## src/rtl/gpr_wb_arbiter.sv

```systemverilog
`default_nettype none
// ============================================================================
// Module   : gpr_wb_arbiter
// Purpose  : Shares the GPR write port between pipeline WB and the long-latency
//            unit, tracks pending long-unit destinations and flags ID hazards.
// Revision : 1.0 - initial release
// ============================================================================
module gpr_wb_arbiter #(
  parameter int ADDR_W     = 5,
  parameter int DATA_W     = 32,
  parameter int STARVE_MAX = 4
) (
  input  logic              clk,
  input  logic              reset,
  input  logic              pipe_we_,
  input  logic [ADDR_W-1:0] pipe_addr,
  input  logic [DATA_W-1:0] pipe_data,
  input  logic              lu_issue,
  input  logic [ADDR_W-1:0] lu_issue_rd,
  input  logic              lu_req,
  input  logic [ADDR_W-1:0] lu_rd,
  input  logic [DATA_W-1:0] lu_data,
  output logic              lu_ack,
  input  logic [ADDR_W-1:0] id_rs1,
  input  logic [ADDR_W-1:0] id_rs2,
  input  logic [ADDR_W-1:0] id_rd,
  output logic              hazard,
  output logic              pipe_stall,
  output logic              gpr_we_,
  output logic [ADDR_W-1:0] gpr_wr_addr,
  output logic [DATA_W-1:0] gpr_wr_data
);

  localparam int         c_NREG       = 1 << ADDR_W;
  localparam logic [3:0] c_STARVE_MAX = 4'(STARVE_MAX);

  typedef enum logic [0:0] {
    ST_ARB   = 1'b0,
    ST_FORCE = 1'b1
  } state_t;

  state_t              r_state;
  state_t              w_state_nxt;
  logic [3:0]          r_starve_cnt;
  logic [3:0]          w_starve_nxt;
  logic [c_NREG-1:0]   r_pending;
  logic [c_NREG-1:0]   w_pending_nxt;

  logic                w_pipe_v;
  logic                w_lu_v;
  logic                w_pipe_grant;
  logic                w_ack;
  logic                w_stall;
  logic                w_we_n;
  logic [ADDR_W-1:0]   w_addr;
  logic [DATA_W-1:0]   w_data;
  logic                w_haz_rs1;
  logic                w_haz_rs2;
  logic                w_haz_rd;

  assign w_pipe_v = !pipe_we_ && (pipe_addr != '0);
  assign w_lu_v   = lu_req && (lu_rd != '0);

  always_ff @(posedge clk or negedge reset) begin
    if (!reset) begin
      r_state      <= ST_ARB;
      r_starve_cnt <= '0;
      r_pending    <= '0;
    end else begin
      r_state      <= w_state_nxt;
      r_starve_cnt <= w_starve_nxt;
      r_pending    <= w_pending_nxt;
    end
  end

  always_comb begin
    w_state_nxt  = r_state;
    w_starve_nxt = r_starve_cnt;
    w_pipe_grant = 1'b0;
    w_ack        = 1'b0;
    w_stall      = 1'b0;
    w_we_n       = 1'b1;
    w_addr       = '0;
    w_data       = '0;
    case (r_state)
      ST_ARB: begin
        if (w_pipe_v) begin
          w_pipe_grant = 1'b1;
          w_we_n       = 1'b0;
          w_addr       = pipe_addr;
          w_data       = pipe_data;
        end else if (lu_req) begin
          // A request to r0 is acknowledged but never reaches the register file
          w_ack = 1'b1;
          if (w_lu_v) begin
            w_we_n = 1'b0;
            w_addr = lu_rd;
            w_data = lu_data;
          end
        end
        w_starve_nxt = (lu_req && !w_ack) ? r_starve_cnt + 4'd1 : 4'd0;
        if (w_starve_nxt == c_STARVE_MAX) begin
          w_state_nxt = ST_FORCE;
        end
      end
      ST_FORCE: begin
        w_stall = w_pipe_v;
        if (lu_req) begin
          w_ack = 1'b1;
          if (w_lu_v) begin
            w_we_n = 1'b0;
            w_addr = lu_rd;
            w_data = lu_data;
          end
        end
        w_starve_nxt = 4'd0;
        w_state_nxt  = ST_ARB;
      end
      default: begin
        w_state_nxt  = ST_ARB;
        w_starve_nxt = 4'd0;
      end
    endcase
  end

  // Clear first so that a same-cycle issue to the acked register stays pending
  always_comb begin
    w_pending_nxt = r_pending;
    if (w_ack && (lu_rd != '0)) begin
      w_pending_nxt[lu_rd] = 1'b0;
    end
    if (lu_issue && (lu_issue_rd != '0)) begin
      w_pending_nxt[lu_issue_rd] = 1'b1;
    end
  end

  // A same-cycle ack is bypassed to the reader by the register file
  assign w_haz_rs1 = (id_rs1 != '0) && r_pending[id_rs1] && !(w_ack && (lu_rd == id_rs1));
  assign w_haz_rs2 = (id_rs2 != '0) && r_pending[id_rs2] && !(w_ack && (lu_rd == id_rs2));
  assign w_haz_rd  = (id_rd  != '0) && r_pending[id_rd]  && !(w_ack && (lu_rd == id_rd));

  assign hazard      = reset && (w_haz_rs1 || w_haz_rs2 || w_haz_rd);
  assign lu_ack      = reset && w_ack;
  assign pipe_stall  = reset && w_stall;
  assign gpr_we_     = !reset || w_we_n;
  assign gpr_wr_addr = reset ? w_addr : '0;
  assign gpr_wr_data = reset ? w_data : '0;

  a_no_waw: assert property (@(posedge clk) disable iff (!reset)
    !(w_pipe_grant && r_pending[pipe_addr]));

  a_no_r0_write: assert property (@(posedge clk) disable iff (!reset)
    gpr_we_ || (gpr_wr_addr != '0));

endmodule
`default_nettype wire

```

## config.mk

```make
export PLATFORM = asap7
export DESIGN_NAME = gpr_wb_arbiter
export DESIGN_NICKNAME = d
export VERILOG_FILES = /design/src/rtl/gpr_wb_arbiter.sv
export SDC_FILE = /design/constraint.sdc
export NUM_CORES = 1
export LEC_CHECK = 0
export BUFFER_PORTS_ARGS = -buffer_cell BUFx2_ASAP7_75t_R
export CAP_MARGIN = 10
export CORE_ASPECT_RATIO = 1.1
export CORE_UTILIZATION = 54
export CORNER = WC
export CTS_CLUSTER_DIAMETER = 10
export DETAILED_ROUTE_END_ITERATION = 6
export PLACE_DENSITY = 0.92
export SETUP_SLACK_MARGIN = 20.0
export SYNTH_ARGS = -nofsm -noshare
export SYNTH_HDL_FRONTEND = slang
export SYNTH_SLANG_ARGS = --single-unit
```

## constraint.sdc

```tcl
# times in ps, capacitances in fF
create_clock -name clk -period 810 [get_ports clk]
set_input_delay 121.5 -clock clk [delete_from_list [all_inputs] [get_ports clk]]
set_output_delay 121.5 -clock clk [all_outputs]
set_load 1 [all_outputs]
```

## asap7_excerpts/config.mk

```make
# Excerpt of asap7/config.mk
# A value set with ?= is a default, which the design's own settings replace.
export DONT_USE_CELLS          = *x1p*_ASAP7* *xp*_ASAP7*
export DONT_USE_CELLS          += SDF* ICG*
export IO_PLACER_H             ?= M4
export IO_PLACER_V             ?= M5
export MIN_ROUTING_LAYER       ?= M2
export MIN_CLK_ROUTING_LAYER   ?= M4
export MAX_ROUTING_LAYER       ?= M7
```

## asap7_excerpts/tech.lef

```lef
# Excerpt of asap7/lef/asap7_tech_1x_201209.lef
LAYER M1
  TYPE ROUTING ;
  DIRECTION VERTICAL ;
  PITCH 0.036 ;
  WIDTH 0.018 ;
END M1
LAYER M2
  TYPE ROUTING ;
  DIRECTION HORIZONTAL ;
  WIDTH 0.018 ;
  PITCH 0.045 0.036 ;
END M2
LAYER M3
  TYPE ROUTING ;
  DIRECTION VERTICAL ;
  PITCH 0.036 ;
  WIDTH 0.018 ;
END M3
LAYER M4
  TYPE ROUTING ;
  DIRECTION HORIZONTAL ;
  PITCH 0.048 ;
  WIDTH 0.024 ;
END M4
LAYER M5
  TYPE ROUTING ;
  DIRECTION VERTICAL ;
  PITCH 0.048 ;
  WIDTH 0.024 ;
END M5
LAYER M6
  TYPE ROUTING ;
  DIRECTION HORIZONTAL ;
  PITCH 0.064 ;
  WIDTH 0.032 ;
END M6
LAYER M7
  TYPE ROUTING ;
  DIRECTION VERTICAL ;
  PITCH 0.064 ;
  WIDTH 0.032 ;
  TYPE ROUTING ;
  DIRECTION VERTICAL ;
END M7
# Excerpt of asap7/lef/asap7sc7p5t_28_R_1x_220121a.lef
SITE asap7sc7p5t
  CLASS CORE ;
  SIZE 0.054 BY 0.270 ;
END asap7sc7p5t
```

## asap7_excerpts/setRC.tcl

```tcl
# Excerpt of asap7/setRC.tcl
# Resistance in kohm and capacitance in fF, per um of wire. Final timing uses extracted values instead.
set_layer_rc -layer M2 -resistance 4.62311E-02 -capacitance 1.84542E-01
set_layer_rc -layer M3 -resistance 3.63251E-02 -capacitance 1.53955E-01
set_layer_rc -layer M4 -resistance 2.03083E-02 -capacitance 1.89434E-01
set_layer_rc -layer M5 -resistance 1.93005E-02 -capacitance 1.71593E-01
set_layer_rc -layer M6 -resistance 1.18619E-02 -capacitance 1.76146E-01
set_layer_rc -layer M7 -resistance 1.25311E-02 -capacitance 1.47030E-01
set_wire_rc -signal -resistance 3.23151E-02 -capacitance 1.73323E-01
set_wire_rc -clock -resistance 5.13971E-02 -capacitance 1.44549E-01
```

## asap7_excerpts/cells.lib

```liberty
/* An excerpt, not the whole library; the values are those that the flow read. Cells: for some kinds
   of gate, the type with the most instances after synthesis of run 1. It also covers part of the
   worst setup path after layout of run 1. Delay tables are given for some arcs of that path. The
   other tables are samples, cut to their first index points. All files have the units and
   conditions of the first. Everything else is left out. */
/* asap7/lib/NLDM/asap7sc7p5t_AO_RVT_SS_nldm_211120.lib.gz */
library (asap7sc7p5t_AO_RVT_SS_nldm_211120) {
  delay_model : table_lookup;
  capacitive_load_unit (1,ff);
  leakage_power_unit : "1pW";
  time_unit : "1ps";
  voltage_unit : "1V";
  input_threshold_pct_fall : 50;
  input_threshold_pct_rise : 50;
  nom_temperature : 100;
  nom_voltage : 0.63;
  output_threshold_pct_fall : 50;
  output_threshold_pct_rise : 50;
  slew_lower_threshold_pct_fall : 10;
  slew_lower_threshold_pct_rise : 10;
  slew_upper_threshold_pct_fall : 90;
  slew_upper_threshold_pct_rise : 90;
  operating_conditions (PVT_0P63V_100C) {
    process : 1;
    temperature : 100;
    voltage : 0.63;
  }
  lu_table_template (delay_template_7x7_x1) {
    variable_1 : input_net_transition;
    variable_2 : total_output_net_capacitance;
  }
  cell (AO21x1_ASAP7_75t_R) {
    area : 0.08748;
    leakage_power () {
      value : 1595.57;
    }
    pin (Y) {
      direction : output;
      function : "(A1 * A2) + (B)";
      max_capacitance : 46.08;
      timing () {
        related_pin : "A2";
        timing_sense : positive_unate;
        timing_type : combinational;
        cell_fall (delay_template_7x7_x1) {
          index_1 ("5, 10, 20, 40, 80, 160, 320");
          index_2 ("0.72, 1.44, 2.88, 5.76, 11.52, 23.04, 46.08");
          values ( \
            "28.6796, 33.2512, 41.1163, 55.5401, 83.5719, 139.281, 250.574", \
            "29.8134, 34.3991, 42.2846, 56.7174, 84.7505, 140.468, 251.76", \
            "32.7014, 37.2763, 45.1823, 59.6192, 87.6683, 143.397, 254.684", \
            "38.4522, 42.9665, 50.8931, 65.2625, 93.3159, 149.058, 260.358", \
            "46.2973, 51.1757, 59.4184, 74.1947, 102.324, 158.032, 269.329", \
            "57.0604, 62.2124, 70.5925, 85.4702, 114.114, 170.025, 281.293", \
            "71.4606, 76.9944, 85.8811, 101.054, 129.435, 185.429, 296.743" \
          );
        }
      }
    }
    pin (A1) {
      direction : input;
      capacitance : 0.514506;
    }
    pin (A2) {
      direction : input;
      capacitance : 0.528252;
    }
    pin (B) {
      direction : input;
      capacitance : 0.529141;
    }
  }
}
/* asap7/lib/NLDM/asap7sc7p5t_INVBUF_RVT_SS_nldm_220122.lib.gz */
library (asap7sc7p5t_INVBUF_RVT_SS_nldm_211120) {
  lu_table_template (delay_template_7x7_x1) {
    variable_1 : input_net_transition;
    variable_2 : total_output_net_capacitance;
  }
  cell (BUFx2_ASAP7_75t_R) {
    area : 0.0729;
    leakage_power () {
      value : 1885.9;
    }
    pin (Y) {
      direction : output;
      function : "A";
      max_capacitance : 92.16;
      timing () {
        related_pin : "A";
        timing_sense : positive_unate;
        timing_type : combinational;
        cell_fall (delay_template_7x7_x1) {
          index_1 ("5, 10, 20, 40, 80, 160, 320");
          index_2 ("1.44, 2.88, 5.76, 11.52, 23.04, 46.08, 92.16");
          values ( \
            "27.6902, 32.3373, 40.2369, 54.6986, 82.7959, 138.678, 250.223", \
            "29.3422, 33.9744, 41.8852, 56.3616, 84.4575, 140.361, 251.908", \
            "32.9584, 37.607, 45.5072, 60.0092, 88.1342, 144.035, 255.588", \
            "39.9892, 44.6455, 52.5143, 66.8659, 94.9252, 150.788, 262.339", \
            "51.0861, 56.051, 64.2226, 78.8034, 106.827, 162.144, 273.686", \
            "65.5947, 71.0918, 79.6918, 94.6481, 122.853, 178.479, 288.892", \
            "84.2326, 90.3932, 99.7744, 115.247, 143.56, 199.475, 310.949" \
          );
        }
      }
    }
    pin (A) {
      direction : input;
      capacitance : 0.5065;
    }
  }
  cell (INVx1_ASAP7_75t_R) {
    area : 0.04374;
    leakage_power () {
      value : 707.158;
    }
    pin (Y) {
      direction : output;
      function : "!A";
      max_capacitance : 46.08;
    }
    pin (A) {
      direction : input;
      capacitance : 0.578766;
    }
  }
}
/* asap7/lib/NLDM/asap7sc7p5t_SEQ_RVT_SS_nldm_220123.lib */
library (asap7sc7p5t_SEQ_RVT_SS_nldm_220123) {
  power_lut_template (passive_power_template_7x1) {
    variable_1 : input_transition_time;
  }
  cell (DFFASRHQNx1_ASAP7_75t_R) {
    area : 0.37908;
    leakage_power () {
      value : 4004.39;
    }
    pin (QN) {
      direction : output;
      function : "IQN";
      max_capacitance : 46.08;
    }
    pin (CLK) {
      direction : input;
      capacitance : 0.433982;
      internal_power () {
        when : "(!D * !RESETN * !SETN * !QN)";
        rise_power (passive_power_template_7x1) {
          index_1 ("5, 10");
          values ( \
            "0.212268, 0.210696" \
          );
        }
      }
    }
    pin (D) {
      direction : input;
      capacitance : 0.527811;
    }
    pin (RESETN) {
      direction : input;
      capacitance : 0.704025;
    }
    pin (SETN) {
      direction : input;
      capacitance : 1.02641;
    }
    ff (IQN,IQNN) {
      clear : "!SETN";
      clocked_on : "CLK";
      next_state : "!D";
      preset : "!RESETN";
    }
  }
}
```

-- Use of the excerpt's cells after synthesis of run 1
- instances and area (cell type ; number ; area of all instances (um^2)):
    BUFx2 ; 59 ; 4.301
    AO21x1 ; 56 ; 4.899
    INVx1 ; 39 ; 1.706
    DFFASRHQNx1 ; 36 ; 13.647
    types not in the excerpt (26) ; 277 ; 30.020
    all cells ; 467 ; 54.573

-- Cell delays on the worst setup path of the routed design of run 1
With extracted wires. A load is pins plus wire; the timer also models wire resistance, so a delay can differ from the table's value at that load.
- path type: register -> output
- clock arrival at the launching flip-flop: 77.7 ps
- arc by arc (cell type ; timing arc ; edge in and out ; wire delay to the input (ps) ; input slew (ps) ; fanout ; load capacitance (fF) ; cell delay (ps)):
    DFFASRHQNx1 ; CLK->QN ; rise->rise ; 0.0 ; 50.8 ; 4 ; 5.31 ; 130.9
    NAND2x1 ; B->Y ; rise->fall ; 1.1 ; 98.0 ; 1 ; 0.49 ; 21.4
    OA211x2 ; B->Y ; fall->fall ; 0.0 ; 25.9 ; 1 ; 0.78 ; 56.8
    AO21x1 ; B->Y ; fall->fall ; 0.1 ; 20.8 ; 1 ; 0.69 ; 34.9
    AO21x1 ; A2->Y ; fall->fall ; 0.1 ; 16.9 ; 1 ; 0.54 ; 30.6
    AO221x1 ; A2->Y ; fall->fall ; 0.1 ; 13.9 ; 1 ; 0.43 ; 44.5
    OA211x2 ; B->Y ; fall->fall ; 0.0 ; 16.0 ; 1 ; 0.76 ; 53.4
    OR3x1 ; B->Y ; fall->fall ; 0.1 ; 20.7 ; 1 ; 0.53 ; 44.3
    BUFx2 ; A->Y ; fall->fall ; 0.0 ; 16.5 ; 1 ; 1.09 ; 30.6
- arrival time: 526.7 ps
- required time: 688.5 ps
- setup slack: 161.8 ps

==> impl_metrics.env, run 1 <==
export IMPL_power_density_nw_per_um2=2260
export IMPL_yosysSeqAreaShare=0.250
export IMPL_reg2reg_setup_slack_ps=427
export IMPL_drc_errors=0
export IMPL_path_clk_slew_ps=51
export IMPL_cts_hold_buf=0
export IMPL_worstSetupStartpointType="register"
export IMPL_clk_path_buf_depth=2
export IMPL_hpwl_mm=1.20
export IMPL_regArea_um2=13.6
export IMPL_cts_setup_buffers=0
export IMPL_max_slew_margin=0.113
export IMPL_path_class="reg -> out"
export IMPL_wl_m3_um=726
export IMPL_ys_top_cells_by_area="DFFASRHQNx1, AO21x1, AO32x1, BUFx2, AOI21x1"
export IMPL_worst_path_max_delay_cell="DFFASRHQNx1"
export IMPL_r2r_end="r_pending[24]$_DFF_PN0_"
export IMPL_grt_pass1_wl_mm=2.23
export IMPL_clk_latency_ps=78
export IMPL_post_route_period_util=0.800
export IMPL_power_leakage_nw=621
export IMPL_die_y_um=12.5
export IMPL_crit_buf_inv=1
export IMPL_overflow=0
export IMPL_initial_core_util=0.556
export IMPL_endpoint_kind="primary output"
export IMPL_grt_max_degree=36
export IMPL_synthTopCellsByCount="BUFx2, AO21x1, AO32x1"
export IMPL_vias=5049
export IMPL_synth_area_um2=54.6
export IMPL_period_needed_ps=648
export IMPL_placement_rows=38
export IMPL_routabilityCongestion=0.664
export IMPL_hold_slack_ps=36.9
export IMPL_root_buffer="BUFx2"
export IMPL_setup_tns_final_ps=0
export IMPL_crit_path_max_incr_delay_ps=131
export IMPL_diodes=0
export IMPL_cp_data_arrival_time_ps=527
export IMPL_syn_inst=467
export IMPL_coreArea_um2=98.1
export IMPL_area_growth_pct=15.6
export IMPL_routed_top_layer="M5"
export IMPL_critPathRequiredTime_ps=689
export IMPL_finalMaxSlewViolations=0
export IMPL_port_buffers=139
export IMPL_routed_wl_m4_um=180
export IMPL_synthDistinctLibCells=30
export IMPL_syn_avg_cell_area_um2=0.117
export IMPL_synth_top_area_frac=0.250
export IMPL_fin_worst_skew_ps=6.64
export IMPL_status="completed"
export IMPL_cp_cell_sequence="NAND2x1 > OA211x2 > AO21x1 > AO21x1 > AO221x1 > OA211x2 > OR3x1 > BUFx2"
export IMPL_firstDrtPassIters=4
export IMPL_post_synth_top_count_cell="BUFx2"
export IMPL_cts_sinks=36
export IMPL_routedWlPerCell_um=2.26
export IMPL_grt_util_all_layers=0.117
export IMPL_synthFlopType="DFFASRHQNx1"
export IMPL_hold_path_class="in -> async"
export IMPL_cp_startpoint="r_pending[18]$_DFF_PN0_"
export IMPL_drt_iter0_markers=198
export IMPL_cts_tree="built"
export IMPL_r2r_start="r_state$_DFF_PN0_"
export IMPL_die_area_um2=145
export IMPL_die_x_um=11.6
export IMPL_finalHoldViolations=0
export IMPL_routed_wl_mm=1.48
export IMPL_crit_family="compound AO/OA/AOI/OAI gates"
export IMPL_ir_drop_mv=1.07
export IMPL_setup_viol=0
export IMPL_io_pins=140
export IMPL_drt_antenna_violating_nets=0
export IMPL_ctsResizeCount=0
export IMPL_first_global_vias=4626
export IMPL_yosys_warnings=1
export IMPL_n_fill_cell=496
export IMPL_worstMarginPinSlew_ps=284
export IMPL_power_uw=143
export IMPL_place_inst=646
export IMPL_multi_input_area_um2=32.8
export IMPL_rsz0062_at_grt="no"
export IMPL_maxCapViolCount=0
export IMPL_viasPerCell=7.72
export IMPL_layout_cells_non_filler=654
export IMPL_synthArstFlopShare=1.00
export IMPL_cp_max_fo=4
export IMPL_fmax_mhz=1540
export IMPL_wl_m2_um=457
export IMPL_cts_buffers=5
export IMPL_yosysTopAreaCell="DFFASRHQNx1"
export IMPL_cts_htree_levels=2
export IMPL_synth_seq_cells=36
export IMPL_drive_gt1_frac=0.413
export IMPL_nets=676
export IMPL_reg2reg_depth=4
[worst register-to-register path, stage delays in order, from the launching register on]
cell	delay (ps)
DFFASRHQNx1	124
AOI21x1	61
AND4x1	117
AOI21x1	39
AO21x1	40
[routing by layer]
layer,vias up,GRT usage
M4,124,0.0313
M1,1835,-
M7,-,0
M5,0,0.0584
M6,0,0
M2,2599,0.251
M3,491,0.233
[power by group]
group	internal (mW)	switching [mW]
sequential	0.0461	0.0117
combinational	0.0343	0.0268
clock	0.00961	0.0136
total	0.0900	0.0520
[logic make-up (layout without fill, tap and decap cells)]
logic type,Yosys count,count (layout),synth area share
AOI/OAI and AO/OA,176,176,0.349
and+or+nand+nor,123,123,0.202
buffers and inverters,114,190,0.148
DFF,36,36,0.250
xor gates and xnor gates,17,17,0.0500
other,1,36,0.000801
[cell type report]
| cell class | instances | area share |
|---|---|---|
| clock inverters | 1 | 0.00139 |
| clock buffers | 7 | 0.00970 |
| tie cells | 36 | 0.0250 |
| multi-input cells | 316 | 0.520 |
| flip-flops and latches | 36 | 0.216 |
| well taps | 76 | 0.0351 |
| repair buffers | 141 | 0.163 |
| inverters | 41 | 0.0298 |
[registers in the layout, indices dropped and copies added, names as in the netlist]
register      flops
r_state           1
r_pending        31
r_starve_cnt      4
[through the flow]
stage / cell area (µm²) / worst slack [ps] / util
detailed placement: 62.4 / 167 / 0.636
finish: 63.1 / 162 / 0.643
global route: 63.1 / 148 / 0.643
global placement: 62.4 / 169 / 0.636
CTS: 63.1 / 163 / 0.643
floorplan: 56.1 / 260 / -
[worst max-delay path by stage]
stage,slack [ps],end,cells after the start
after floorplan,260,gpr_wr_data[10],7
after global placement,169,hazard,9
after detailed placement,167,hazard,9
after CTS,163,hazard,8
after global routing,148,hazard,8
final,162,hazard,8
[layout by cell type, fill, tap and decap left out, types with 2 or more instances in the layout]
cell / n
BUFx2: 147
AO21x1: 56
AO32x1: 40
INVx1: 39
DFFASRHQNx1: 36
TIEHIx1: 36
AND3x1: 32
NAND2x1: 31
AND2x2: 31
AOI21x1: 29
OA211x2: 26
XOR2x2: 17
OA21x2: 13
OR3x1: 9
NOR2x1: 6
OR4x1: 5
AND4x1: 4
AOI211x1: 4
AO22x1: 3
AO221x1: 3
OR5x1: 3
OAI21x1: 2
No activity file was read; power rests on OpenSTA's default activity.
==> inputs of run 2 (changes only) <==
--- a/config.mk
+++ b/config.mk
@@ -8,11 +8,11 @@
 export BUFFER_PORTS_ARGS = -buffer_cell BUFx2_ASAP7_75t_R
 export CAP_MARGIN = 10
 export CORE_ASPECT_RATIO = 1.1
-export CORE_UTILIZATION = 54
+export CORE_UTILIZATION = 48
 export CORNER = WC
 export CTS_CLUSTER_DIAMETER = 10
 export DETAILED_ROUTE_END_ITERATION = 6
-export PLACE_DENSITY = 0.92
+export PLACE_DENSITY = 0.87
 export SETUP_SLACK_MARGIN = 20.0
 export SYNTH_ARGS = -nofsm -noshare
 export SYNTH_HDL_FRONTEND = slang
==> constraint.sdc (replaced) <==
# times in ps, capacitances in fF
create_clock -name clk -period 550 [get_ports clk]
set_input_delay 82.5 -clock clk [delete_from_list [all_inputs] [get_ports clk]]
set_output_delay 82.5 -clock clk [all_outputs]
set_load 1 [all_outputs]
==> run 2 against run 1 <==
The flow now finishes with violations (setup timing). Register-to-register slack worse by 270 ps. Combinational power increased by 57%. Die area rose by 10%. Sequential share of layout area shrank 0.72 points. Design area is 3.5% higher. Clock power rose by 110%. Count of clock-buffer cells in the layout increased by 1. Critical path type unchanged. Critical endpoint unchanged. Largest cell class unchanged. Largest power group unchanged. Highest routed layer unchanged.
==> impl_metrics.env, run 2 (same netlist as run 1, synthesis figures left out) <==
export IMPL_status="finished with violations"
export IMPL_violations="setup timing"
export IMPL_nets=695
export IMPL_cts_tree="built"
export IMPL_post_route_period_util=1.07
export IMPL_initial_core_util=0.488
export IMPL_hold_path_class="in -> async"
export IMPL_drt_antenna_violating_nets=0
export IMPL_routabilityCongestion=0.623
export IMPL_crit_buf_inv=2
export IMPL_rsz0062_at_grt="yes"
export IMPL_ir_drop_mv=2.31
export IMPL_die_x_um=12.2
export IMPL_critPathRequiredTime_ps=468
export IMPL_cp_data_arrival_time_ps=504
export IMPL_cp_cell_sequence="BUFx3 > NAND2x1 > OA211x2 > OA21x2 > OR5x1 > AND5x1 > OR3x1 > BUFx3"
export IMPL_final_common_cell="BUFx2"
export IMPL_place_area_um2=63.9
export IMPL_root_buffer="BUFx4"
export IMPL_fin_area_um2=65.3
export IMPL_finalHoldViolations=0
export IMPL_path_clk_slew_ps=31
export IMPL_regArea_um2=13.6
export IMPL_worst_path_max_delay_cell="DFFASRHQNx1"
export IMPL_reg_top3="r_pending (31), r_starve_cnt (4), r_state (1)"
export IMPL_power_leakage_nw=660
export IMPL_reg2reg_depth=5
export IMPL_worstMarginPinSlew_ps=198
export IMPL_n_fill_cell=589
export IMPL_r2r_end="r_pending[18]$_DFF_PN0_"
export IMPL_worstSetupStartpointType="register"
export IMPL_routedWlPerCell_um=2.23
export IMPL_drc_errors=0
export IMPL_cp_max_fo=3
export IMPL_hpwl_mm=1.26
export IMPL_max_flop_register="r_pending"
export IMPL_die_area_um2=160
export IMPL_path_common_cell="BUFx3"
export IMPL_firstDrtPassIters=4
export IMPL_multi_input_area_um2=32.8
export IMPL_largest_register_ffs=31
export IMPL_die_y_um=13.2
export IMPL_vias=5099
export IMPL_r2r_start="r_state$_DFF_PN0_"
export IMPL_grt_max_degree=39
export IMPL_path_class="reg -> out"
export IMPL_diodes=0
export IMPL_setup_viol=1
export IMPL_clk_path_buf_depth=2
export IMPL_layout_cells_non_filler=679
export IMPL_cts_sinks=36
export IMPL_endpoint_kind="primary output"
export IMPL_crit_family="simple AND/OR/NAND/NOR gates"
export IMPL_first_global_vias=4790
export IMPL_place_inst=668
export IMPL_final_util=0.584
export IMPL_period_needed_ps=586
export IMPL_setup_slack_ps=-36.0
export IMPL_reg2reg_setup_slack_ps=161
export IMPL_drive_gt1_frac=0.432
export IMPL_clk_latency_ps=80
export IMPL_area_growth_pct=19.6
export IMPL_routed_wl_mm=1.51
export IMPL_port_buffers=139
export IMPL_grt_pass1_wl_mm=2.31
export IMPL_cts_htree_levels=2
export IMPL_overflow=0
export IMPL_cts_buffers=5
export IMPL_coreArea_um2=112
export IMPL_power_density_nw_per_um2=3500
export IMPL_fin_worst_skew_ps=5.07
export IMPL_io_pins=140
export IMPL_max_slew_margin=0.382
export IMPL_crit_path_max_incr_delay_ps=105
export IMPL_drt_iter0_markers=135
export IMPL_hold_slack_ps=11.8
export IMPL_grt_util_all_layers=0.110
export IMPL_fmax_mhz=1710
export IMPL_final_cell_mix="BUFx2, AO21x1, AO32x1"
export IMPL_cts_hold_buf=0
export IMPL_viasPerCell=7.51
export IMPL_finalMaxSlewViolations=0
export IMPL_placement_rows=41
export IMPL_maxCapViolCount=0
[run 2: changes by cell type in the layout (fill, tap and decap cells not counted)]
cell,change
BUFx10,+2
INVx4,-1
BUFx4,+5
BUFx2,+5
BUFx3,+6
BUFx6f,+2
[run 2: timing repair]
action	4_1_cts	5_1_grt
resized for setup	1	0
endpoints found under the setup margin	1	1
endpoints found under the hold margin	0	0
pin swaps	0	6
setup buffers	2	1
gates cloned	0	0
[run 2: area by class of cell]
| class | instances | area share |
|---|---|---|
| tie cells | 36 | 0.0241 |
| clock buffers | 8 | 0.0167 |
| repair buffers | 160 | 0.182 |
| multi-input cells | 316 | 0.502 |
| flip-flops and latches | 36 | 0.209 |
| inverters | 41 | 0.0288 |
| well taps | 82 | 0.0366 |
[run 2: metrics by stage]
step	total power [mW]	setup TNS (ps)	worst slack, ps
finish	0.229	-36.0	-36.0
global route	0.235	-47.7	-47.7
CTS	0.227	-32.2	-32.2
detailed placement	0.178	0	6.28
global placement	0.176	0	9.41
floorplan	0.156	0	78.4
[run 2: worst max path at each step]
stage,start,cells past startpoint,to,slack [ps]
after floorplan,pipe_addr[1],7,gpr_wr_data[10],78
after global placement,id_rd[0],10,hazard,9
after detailed placement,id_rd[0],10,hazard,6
after CTS,r_pending[18]$_DFF_PN0_,8,hazard,-32
after global routing,r_pending[18]$_DFF_PN0_,8,hazard,-48
final,r_pending[18]$_DFF_PN0_,8,hazard,-36
[run 2: where the power goes]
group          internal (mW)  switching [mW]  total (mW)
clock network         0.0295          0.0198      0.0493
logic                 0.0535          0.0422      0.0963
registers             0.0682          0.0148      0.0831
total                  0.151          0.0768       0.229
[run 2: worst register-to-register path: stages (launching register included)]
cell and delay (ps):
DFFASRHQNx1 120, AOI21x1 30, BUFx2 48, AND3x1 104
AOI21x1 41, AO21x1 40
[run 2: routing by layer]
| metal | vias to the layer above | global-route usage | wire, µm |
|---|---|---|---|
| M1 | 1873 | - | - |
| M3 | 455 | 0.238 | 788 |
| M5 | 0 | 0.0538 | 115 |
| M4 | 138 | 0.0263 | 164 |
| M6 | 0 | 0 | 0 |
| M2 | 2633 | 0.218 | 445 |
| M7 | - | 0 | 0 |
==> inputs of run 3 (changes only) <==
--- a/config.mk
+++ b/config.mk
@@ -7,7 +7,6 @@
 export LEC_CHECK = 0
 export BUFFER_PORTS_ARGS = -buffer_cell BUFx2_ASAP7_75t_R
 export CAP_MARGIN = 10
-export CORE_ASPECT_RATIO = 1.1
 export CORE_UTILIZATION = 48
 export CORNER = WC
 export CTS_CLUSTER_DIAMETER = 10
==> run 3 against run 2 <==
The run still ends with setup timing unresolved. Critical path depth is the same. Flip-flop and latch count is the same. Register-to-register slack lost 5 ps. Clock power shrank 33%. Highest routed layer unchanged.
==> impl_metrics.env, run 3 (same netlist as run 1, synthesis figures left out) <==
export IMPL_status="finished with violations"
export IMPL_violations="setup timing"
export IMPL_hpwl_mm=1.18
export IMPL_reg_top3="r_pending (31), r_starve_cnt (4), r_state (1)"
export IMPL_place_inst=661
export IMPL_path_clk_slew_ps=48
export IMPL_viasPerCell=7.50
export IMPL_placement_rows=39
export IMPL_routabilityCongestion=0.598
export IMPL_cts_sinks=36
export IMPL_diodes=0
export IMPL_n_fill_cell=547
export IMPL_grt_max_degree=39
export IMPL_root_buffer="BUFx2"
export IMPL_finalMaxSlewViolations=0
export IMPL_cp_data_arrival_time_ps=501
export IMPL_die_area_um2=160
export IMPL_cts_hold_buf=0
export IMPL_power_switching_uw=74.0
export IMPL_hold_path_class="in -> async"
export IMPL_rsz0062_at_grt="yes"
export IMPL_cts_tree="built"
export IMPL_wl_m3_um=680
export IMPL_clk_path_buf_depth=2
export IMPL_final_util=0.580
export IMPL_routed_wl_mm=1.40
export IMPL_area_growth_pct=18.4
export IMPL_max_flop_register="r_pending"
export IMPL_endpoint_kind="primary output"
export IMPL_place_area_um2=63.6
export IMPL_period_needed_ps=584
export IMPL_setup_slack_ps=-33.7
export IMPL_ir_drop_mv=1.74
export IMPL_first_global_vias=4675
export IMPL_routedWlPerCell_um=2.08
export IMPL_grt_pass1_wl_mm=2.19
export IMPL_max_slew_margin=0.458
export IMPL_worstMarginPinSlew_ps=173
export IMPL_reg2reg_setup_slack_ps=156
export IMPL_port_buffers=139
export IMPL_die_y_um=12.7
export IMPL_routed_wl_m4_um=153
export IMPL_initial_core_util=0.490
export IMPL_intPower_uw=136
export IMPL_worstSetupStartpointType="register"
export IMPL_drt_iter0_markers=121
export IMPL_pre_cts_ws_ps=8.12
export IMPL_fin_worst_skew_ps=8.47
export IMPL_seq_power_share=0.390
export IMPL_setup_viol=1
export IMPL_fmax_mhz=1710
export IMPL_layout_cells_non_filler=673
export IMPL_maxCapViolCount=0
export IMPL_fin_area_um2=64.6
export IMPL_drt_antenna_violating_nets=0
export IMPL_finalHoldViolations=0
export IMPL_largest_register_ffs=31
export IMPL_path_class="reg -> out"
export IMPL_cts_htree_levels=2
export IMPL_p_clk_frac=0.156
export IMPL_final_cell_mix="BUFx2, AO21x1, AO32x1"
export IMPL_clk_latency_ps=76
export IMPL_cts_buffers=5
export IMPL_wl_m2_um=460
export IMPL_vias=5047
export IMPL_io_pins=140
export IMPL_coreArea_um2=111
export IMPL_power_leakage_nw=647
export IMPL_firstDrtPassIters=4
export IMPL_cp_max_fo=3
export IMPL_switching_share=0.351
export IMPL_final_common_cell="BUFx2"
export IMPL_critPathRequiredTime_ps=468
export IMPL_power_density_nw_per_um2=3260
export IMPL_pwr_share_comb=0.454
export IMPL_drive_gt1_frac=0.430
export IMPL_die_x_um=12.7
export IMPL_grt_util_all_layers=0.102
export IMPL_drc_errors=0
export IMPL_post_route_period_util=1.06
export IMPL_overflow=0
export IMPL_nets=693
## run 3: cell types whose count changed in the layout (fill, tap and decap cells not counted)
cell    previous run  this run
BUFx10             2         0
BUFx2            152       158
BUFx3              6         5
BUFx4              5         0
## run 3: layout make-up
cell class | count | area (µm²) | area share
sequential | 36 | 13.6 | 0.211
timing repair buffer | 158 | 11.7 | 0.182
inverter | 41 | 1.88 | 0.0291
multi-input combinational | 316 | 32.8 | 0.508
tap | 78 | 2.27 | 0.0352
tie | 36 | 1.57 | 0.0244
clock buffer | 8 | 0.685 | 0.0106
## run 3: power by group through the flow
stage | sequential [mW] | clock (mW) | combinational, mW
after floorplan | 0.0813 | 0 | 0.0749
after global placement | 0.0837 | 0 | 0.0909
after detailed placement | 0.0838 | 0 | 0.0926
after CTS | 0.0815 | 0.0333 | 0.0949
after global routing | 0.0825 | 0.0352 | 0.100
final | 0.0821 | 0.0329 | 0.0957
## run 3: final timing paths
| path | startpoint | end | cells past startpoint |
|---|---|---|---|
| setup / recovery | r_pending[18]$_DFF_PN0_ | hazard | 8 |
| max in group asynchronous | reset | r_pending[15]$_DFF_PN0_ | 2 |
| hold reg to reg | r_starve_cnt[2]$_DFF_PN0_ | r_state$_DFF_PN0_ | 1 |
| min in group clk | lu_issue_rd[1] | r_pending[30]$_DFF_PN0_ | 2 |
| hold / removal | reset | r_pending[11]$_DFF_PN0_ | 1 |
| setup reg to reg | r_state$_DFF_PN0_ | r_pending[15]$_DFF_PN0_ | 5 |
## run 3: critical path: stages, from the launching register on
cell	delay [ps]
DFFASRHQNx1	112
NAND2x1	18
OA211x2	54
AO21x1	35
AO21x1	31
AO221x1	46
OA211x2	53
OR3x1	46
BUFx3	29
## run 3: repair_timing
item | in CTS | in global routing
gates resized for setup | 1 | 0
setup buffers | 4 | 0
setup endpoints to repair | 1 | 1
## run 3: through the flow
| step | TNS [ps] | hold slack, ps | power, mW |
|---|---|---|---|
| floorplan | 0 | 54.3 | 0.156 |
| global placement | 0 | 100 | 0.175 |
| detailed placement | 0 | 104 | 0.176 |
| CTS | -35.2 | 13.3 | 0.210 |
| global route | -50.4 | 10.9 | 0.218 |
| finish | -33.7 | 13.5 | 0.211 |
## run 3: routing by layer
layer  GRT usage  share of wire  vias to the layer above
M2         0.224           0.33                     2588
M7             0              0                        -
M4        0.0172           0.11                      118
M6             0              0                        0
M5        0.0492          0.076                        0
M3         0.208           0.49                      472
M1             -              -                     1869
